<file path="src/rtl/note_sequencer.sv">
// Pattern-driven note sequencer: walks {rest, dur, note} entries on beat strobes,
// drives the notes-ROM index and a gate that mutes rests, articulation gaps, pause and stop.
module note_sequencer #(
   parameter int unsigned       BW      = 6,
   parameter int unsigned       SEQ_LEN = 64,
   parameter int unsigned       GAP_BW  = 24,
   parameter logic [GAP_BW-1:0] GAP_CYC = 24'd12000
) (
   input  logic          clk_i,
   input  logic          rst_i,
   input  logic          strb_i,
   input  logic          play_i,
   input  logic          restart_i,
   input  logic          loop_i,
   input  logic [9:0]    entry_i,
   output logic [BW-1:0] addr_o,
   output logic [BW-1:0] noteIndex_o,
   output logic          gate_o,
   output logic          busy_o,
   output logic          done_o
);

   typedef enum logic [2:0] {
      S_IDLE,
      S_LOAD,
      S_PLAY,
      S_GAP,
      S_DONE
   } state_t;

   localparam logic [GAP_BW-1:0] GAP_LOAD  = (GAP_CYC == '0) ? GAP_BW'(1) : GAP_CYC;
   localparam logic [BW-1:0]     LAST_ADDR = BW'(SEQ_LEN - 1);

   state_t              r_state;
   logic [BW-1:0]       r_addr;
   logic [BW-1:0]       r_note;
   logic                r_rest;
   logic [3:0]          r_dur;
   logic [GAP_BW-1:0]   r_gap;
   logic                r_gate;
   logic                r_done;

   state_t              w_state_nx;
   logic [BW-1:0]       w_addr_nx;
   logic [BW-1:0]       w_note_nx;
   logic                w_rest_nx;
   logic [3:0]          w_dur_nx;
   logic [GAP_BW-1:0]   w_gap_nx;
   logic                w_gate_nx;
   logic                w_done_nx;
   logic                w_eop;
   logic                w_end_mark;

   assign w_end_mark = entry_i[9] && (entry_i[5:0] == 6'h3F);

   always_ff @(posedge clk_i or posedge rst_i) begin
      if (rst_i) begin
         r_state <= S_IDLE;
         r_addr  <= '0;
         r_note  <= '0;
         r_rest  <= 1'b0;
         r_dur   <= '0;
         r_gap   <= '0;
         r_gate  <= 1'b0;
         r_done  <= 1'b0;
      end else begin
         r_state <= w_state_nx;
         r_addr  <= w_addr_nx;
         r_note  <= w_note_nx;
         r_rest  <= w_rest_nx;
         r_dur   <= w_dur_nx;
         r_gap   <= w_gap_nx;
         r_gate  <= w_gate_nx;
         r_done  <= w_done_nx;
      end
   end

   always_comb begin
      w_state_nx = r_state;
      w_addr_nx  = r_addr;
      w_note_nx  = r_note;
      w_rest_nx  = r_rest;
      w_dur_nx   = r_dur;
      w_gap_nx   = r_gap;
      w_gate_nx  = 1'b0;
      w_done_nx  = 1'b0;
      w_eop      = 1'b0;

      if (restart_i) begin
         w_addr_nx  = '0;
         w_dur_nx   = '0;
         w_gap_nx   = '0;
         w_state_nx = play_i ? S_LOAD : S_IDLE;
      end else begin
         case (r_state)
            S_IDLE: begin
               if (play_i) w_state_nx = S_LOAD;
            end
            S_LOAD: begin
               if (play_i) begin
                  if (w_end_mark) begin
                     // An end marker at entry 0 never loops, so an empty pattern cannot spin forever
                     if (r_addr == '0) w_state_nx = S_DONE;
                     else              w_eop      = 1'b1;
                  end else begin
                     if (!entry_i[9]) w_note_nx = BW'(entry_i[5:0]);
                     w_rest_nx  = entry_i[9];
                     w_dur_nx   = {1'b0, entry_i[8:6]} + 4'd1;
                     w_state_nx = S_PLAY;
                  end
               end
            end
            S_PLAY: begin
               if (play_i && strb_i) begin
                  w_dur_nx = r_dur - 4'd1;
                  if (r_dur == 4'd1) begin
                     w_gap_nx   = GAP_LOAD;
                     w_state_nx = S_GAP;
                  end
               end
            end
            S_GAP: begin
               if (play_i) begin
                  w_gap_nx = r_gap - GAP_BW'(1);
                  if (r_gap <= GAP_BW'(1)) begin
                     if (r_addr == LAST_ADDR) begin
                        w_eop = 1'b1;
                     end else begin
                        w_addr_nx  = r_addr + BW'(1);
                        w_state_nx = S_LOAD;
                     end
                  end
               end
            end
            S_DONE: begin
               w_state_nx = S_IDLE;
            end
            default: begin
               w_state_nx = S_IDLE;
            end
         endcase

         if (w_eop) begin
            if (loop_i) begin
               w_addr_nx  = '0;
               w_state_nx = S_LOAD;
            end else begin
               w_state_nx = S_DONE;
            end
         end
      end

      // Outputs are registered, so they are decoded from the state being entered
      if (w_state_nx == S_DONE) w_addr_nx = '0;
      w_done_nx = (w_state_nx == S_DONE);
      w_gate_nx = (w_state_nx == S_PLAY) && !w_rest_nx && play_i && !restart_i;
   end

   assign addr_o      = r_addr;
   assign noteIndex_o = r_note;
   assign gate_o      = r_gate;
   assign done_o      = r_done;
   assign busy_o      = (r_state != S_IDLE);

endmodule

</file>
<file path="config.mk">
export PLATFORM = asap7
export DESIGN_NAME = note_sequencer
export DESIGN_NICKNAME = d
export VERILOG_FILES = /design/src/rtl/note_sequencer.sv
export SDC_FILE = /design/constraint.sdc
export NUM_CORES = 1
export LEC_CHECK = 0
export ABC_AREA = 0
export BUFFER_PORTS_ARGS = -buffer_cell BUFx2_ASAP7_75t_R
export CORE_ASPECT_RATIO = 0.5
export CORE_MARGIN = 1
export CORE_UTILIZATION = 40
export CORNER = WC
export DETAILED_ROUTE_END_ITERATION = 8
export MAX_ROUTING_LAYER = M5
export PLACE_DENSITY = 0.64
export SYNTH_ARGS = -nofsm -noshare
export SYNTH_HDL_FRONTEND = slang
export SYNTH_SLANG_ARGS = --single-unit
export TNS_END_PERCENT = 10
</file>
<file path="constraint.sdc">
# times in ps, capacitances in fF
create_clock -name clk_i -period 675 [get_ports clk_i]
set_clock_uncertainty 15 [all_clocks]
set_input_delay 135 -clock clk_i [delete_from_list [all_inputs] [get_ports clk_i]]
set_output_delay 135 -clock clk_i [all_outputs]
set_load 2 [all_outputs]
</file>
* After elaboration in Yosys (flattened, before gate mapping)
Cells that the tools add are included.
** Cells by class
- Add/sub/neg operators :: 4
- $mul :: 0
- Divide/modulo/power cells :: 0
- Magnitude comparators :: 1
- Equality and inequality tests :: 13
- Shift-type cells :: 0
- Muxes and demuxes :: 44
- Bitwise operators :: 3
- Reduce and logical (&&, ||, !) cells :: 15
** Operators with widths (count)
- 24-bit two-way mux :: 4
- 6-bit two-way mux :: 8
- 24-bit case mux with 2 select lines :: 1
- 3-bit two-way mux :: 12
- 24-bit by 1-bit less-or-equal comparator with 1-bit output (second input constant) :: 1
- 24-bit by 1-bit subtractor with 24-bit output (second input constant) :: 1
- 4-bit two-way mux :: 4
- 3-bit != test (second input constant) :: 5
- 6-bit == test (second input constant) :: 2
- 1-bit two-way mux :: 12
- 3-bit case mux with 4 select lines :: 1
- 3-bit by 2-bit == test with 1-bit output (second input constant) :: 3
- 3-bit nonzero test :: 3
- 4-bit case mux with 2 select lines :: 1
- 4-bit AND reduction :: 2
- 6-bit by 1-bit adder with 6-bit output (second input constant) :: 1
- 6-bit logical NOT :: 1
- 1-bit logical AND :: 5
- 5-bit AND reduction :: 1
- 3-bit by 1-bit adder with 4-bit output (second input constant) :: 1
- 4-bit by 1-bit == test with 1-bit output (second input constant) :: 1
- 4-bit by 1-bit subtractor with 4-bit output (second input constant) :: 1
- 3-bit by 1-bit == test with 1-bit output (second input constant) :: 1
- 3-bit == test (second input constant) :: 1
- other kinds (4) :: 7
** Storage, ports and cells
- Flip-flop bits (word level) :: 46
- Bits in latches :: 0
- Memory bits (writable) :: 0
- Bits in read-only memories :: 0
- Bits of input ports :: 16
- Output and inout bits :: 15
- Logic and storage cells :: 88
- Memories :: 0

* Logic depth before layout (Yosys ltp)
- Depth in word-level cells :: 12
- Mapped depth :: 9

* Worst setup path after synthesis
OpenSTA, ideal clock, no wires.
- Path kind :: reg2reg
- Start point :: register r_state[0]
- End point :: register r_gap[12]
- Setup time :: 33.5 ps
- Data arrival time :: 435.1 ps
- Data required time :: 626.5 ps
- Slack :: 191.4 ps
- Cell stages (with the launch flop) :: 10
- Period minus slack after synthesis :: 483.6 ps
- Cell sequence :: DFFASRHQNx1 INVx1 OR3x1 BUFx3 OA211x2 BUFx6f OR2x2 BUFx12f AOI21x1 OR2x2
** Between the ends
- Word-level cells in the longest chain between the ends :: 3
- Elaborated cells on any way between the ends :: 9
** Ends and longest elaborated chain
- start, declared :: line 34 : state_t r_state;
- start signal, assigned :: line 67 : r_state <= w_state_nx;
- 3-bit by 2-bit == test with 1-bit output :: line 95 : case (r_state)
- 3-bit != test (no line) (tied with other cells)
- 4-bit AND reduction (no line) or 24-bit two-way mux (tied branches)
- end signal, assigned :: line 72 : r_gap <= w_gap_nx;
- end, declared :: line 39 : logic [GAP_BW-1:0] r_gap;
Parallel ways exist; a longest one is shown, timed or not.
A chain may end at the register's enable or synchronous reset.

* Worst setup path after layout
- Start point :: register r_state[0]
- End point :: register r_gap[15]
The elaborated chain is that of the path after synthesis.

==> flow_summary.toml <==
[floorplan]
io_pins = 31
die_x_um = 16.7
initial_core_util_pct = 41.9
die_h_um = 9.34
die_area_um2 = 156
coreArea_um2 = 103
rows = 26

[grt]
first_global_vias = 2912
groute.usage.overall_pct = 9.02
grt_start_max_net_pins = 28
grt_overflow = 0
grt_first_pass_wirelength_mm = 1.43

[yosys]
synth.cell_area_um2 = 43.1
synth_seq_cells = 45
yosysWarningCount = 1
avgSynthCellArea_um2 = 0.137
yosys.cell_types.count = 35
post_synth_inst_count = 314
ys_seq_area_share_pct = 39.6

[critical_path]
critical_path_buf_inv_count = 1
crit_slowest_cell = "DFFASRHQNx1_ASAP7_75t_R"
cp_slowest_stage_delay_ps = 122
critical-path-top-delay-family = "simple AND/OR/NAND/NOR gates"
cp_max_fo = 16
startpoint_type = "flip-flop"
setup.worst_path.class = "flip-flop to flip-flop"
timing.critical_path.to_type = "flip-flop"
crit_chain = "INVx1 -> OR3x1 -> OA211x2 -> OR2x2 -> OAI21x1 -> AO21x2"
worstPathRequired_ps = 715
worstPathArrival_ps = 586

[clocking]
cts_htree_levels = 2
clock_insertion_delay_at_the_later_pin_of_the_skew_report_ps = 83
numCtsBuffers = 5
post_cts_resize_count = 0
cts_root_buf = "BUFx4_ASAP7_75t_R"
post_cts.repair.setup_buffers = 0
post_cts_hold_buffer_count = 0
tritoncts_num_sinks = 45
max-clock-path-buffers = 2
clkSlewWorstSetupHoldPaths_ps = 38
cts_tree = "built"

[timing]
clock.fmax_mhz = 1830
worst_slew_pin_slew_ps = 192
finalSetupTns_ps = 0
finalSetupViolations = 0
timing.hold.ws_ps = 70.2
fin_crit_ps = 545
maxSlewHeadroom_pct = 40.0
final_max_slew_viol_count = 0
layout_worst_path_cycle_share_pct = 80.8
final_hold_viol_count = 0
grt_setup_unrepaired = "false"

[routing]
dr.pass1.iters = 3
first_iter_violations = 80
detail_route.drc_violations = 0
drt-wirelength-per-cell_um = 2.01
vias = 3222
ant_nets = 0
wl_um = 868
drt-vias-per-instance = 7.46

[pwr]
power.leakage_uw = 0.520
peakVddDrop_mv = 1.01
power_density_mw_per_mm2 = 3520

[status]
outcome = "complete, no violations"

[cells_and_area]
num_antenna_cells = 0
final_net_count = 395
fraction_of_final_layout_cells_with_drive_strength_greater_than_1_pct = 30.8
area_delta_synth_final_pct = 10.2

[place]
place.detailed.hpwl_um = 641
port-buffer-count = 30
routabilityCongestion = 0.657

[worst_hold_path]
hold_path_class = "primary input to flip-flop"

[flow_run]
timing.max_cap.violations = 0
## through the flow
stage          cell area, um^2  setup slack (ps)  std cells  utilization, %  power [uW]
5_1_grt                   47.4               117        432            46.2         174
4_1_cts                   47.4               135        432            46.2         167
3_3_place_gp              46.7               138        424            45.5         134
2_1_floorplan             45.0               191        358               -         125
6_report                  47.4               130        432            46.2         167
3_5_place_dp              46.7               136        424            45.5         135
## routing by layer
layer	part of all wire [%]	wire (um)	global-route usage [%]
M2	42	363	17.2
M3	47	406	13.0
M4	8.8	76	1.90
M5	2.5	22	1.70
M6	0	0	-
M7	0	0	-
## sequential cells by signal, summed over array words and instances (netlist names)
name,flops
done_o,1
r_state,2
addr_o,6
noteIndex_o,6
r_gap,24
r_rest,1
r_dur,4
gate_o,1
## cells by family after synthesis
family,synth area share (%)
AOI/OAI and AO/OA,23.6
xor gates and xnor gates,1.52
buffers and inverters,8.74
DFF,39.6
other,0.102
and+or+nand+nor,26.4
## layout by cell type, fill, tap and decap left out, types with 5 or more instances in the layout
cell	instances
NOR2x1_ASAP7_75t_R	9
BUFx4_ASAP7_75t_R	5
AO21x1_ASAP7_75t_R	18
OA211x2_ASAP7_75t_R	11
NAND2x1_ASAP7_75t_R	14
AO21x2_ASAP7_75t_R	9
INVx1_ASAP7_75t_R	31
AOI21x1_ASAP7_75t_R	13
OA21x2_ASAP7_75t_R	23
OAI21x1_ASAP7_75t_R	6
AOI211x1_ASAP7_75t_R	5
AND4x1_ASAP7_75t_R	22
OAI22x1_ASAP7_75t_R	5
BUFx2_ASAP7_75t_R	36
AND3x1_ASAP7_75t_R	29
TIEHIx1_ASAP7_75t_R	45
OR3x1_ASAP7_75t_R	10
DFFASRHQNx1_ASAP7_75t_R	45
OR2x2_ASAP7_75t_R	8
AND2x2_ASAP7_75t_R	13
## synthesized netlist by cell type, drive strengths merged
| cell | n | area share, % |
|---|---|---|
| NOR3 | 1 | 0.68 |
| NAND2 | 14 | 2.8 |
| NOR2 | 9 | 1.8 |
| AND2 | 13 | 2.6 |
| OA211 | 11 | 3.0 |
| AO32 | 2 | 0.54 |
| XNOR2 | 2 | 0.78 |
| OR4 | 2 | 0.47 |
| AND3 | 30 | 6.1 |
| TIEHI | 1 | 0.10 |
| OR2 | 8 | 1.6 |
| NAND3 | 2 | 0.75 |
| OR5 | 1 | 0.27 |
| INV | 34 | 3.6 |
| AOI211 | 5 | 2.0 |
| OAI22 | 5 | 1.7 |
| AOI21 | 13 | 3.5 |
| OAI21 | 6 | 1.6 |
| OA21 | 23 | 5.5 |
| AND4 | 26 | 6.3 |
| OR3 | 10 | 2.0 |
| BUF | 19 | 5.1 |
| DFFASRHQN | 45 | 40 |
| AND5 | 3 | 0.81 |
| AO21 | 27 | 5.8 |
| XOR2 | 2 | 0.75 |
## worst register-to-register path, stage by stage (launching register included)
cell	delay, ps
DFFASRHQNx1_ASAP7_75t_R	122
INVx1_ASAP7_75t_R	41
OR3x1_ASAP7_75t_R	81
OA211x2_ASAP7_75t_R	100
OR2x2_ASAP7_75t_R	96
OAI21x1_ASAP7_75t_R	27
AO21x2_ASAP7_75t_R	36
## power by group
part	total (uW)	switching (uW)	internal [uW]
combinational	75.0	39.7	35.0
clock	33.2	19.3	13.9
sequential	58.9	7.84	51.0
total	167	66.8	99.8
## cell type report
cell class / instances / area, um^2
clock buffers: 8 / 0.729
fillers: 552 / 55.3
inverters: 34 / 1.57
multi-input cells: 215 / 22.2
flip-flops and latches: 45 / 17.1
well taps: 52 / 1.52
tie cells: 45 / 1.97
repair buffers: 33 / 2.41
## worst paths after layout
check                               start              to  slack [ps]  cells past startpoint
max                            r_state[0]       r_gap[15]         130                      6
min                            entry_i[3]  noteIndex_o[3]          70                      2
max reg2reg                    r_state[0]       r_gap[15]         130                      6
min reg2reg                noteIndex_o[5]  noteIndex_o[5]          88                      2
max in group asynchronous           rst_i  noteIndex_o[5]         412                      3
min in group asynchronous           rst_i        r_gap[4]          79                      2
(Power assumes the default switching activity.)
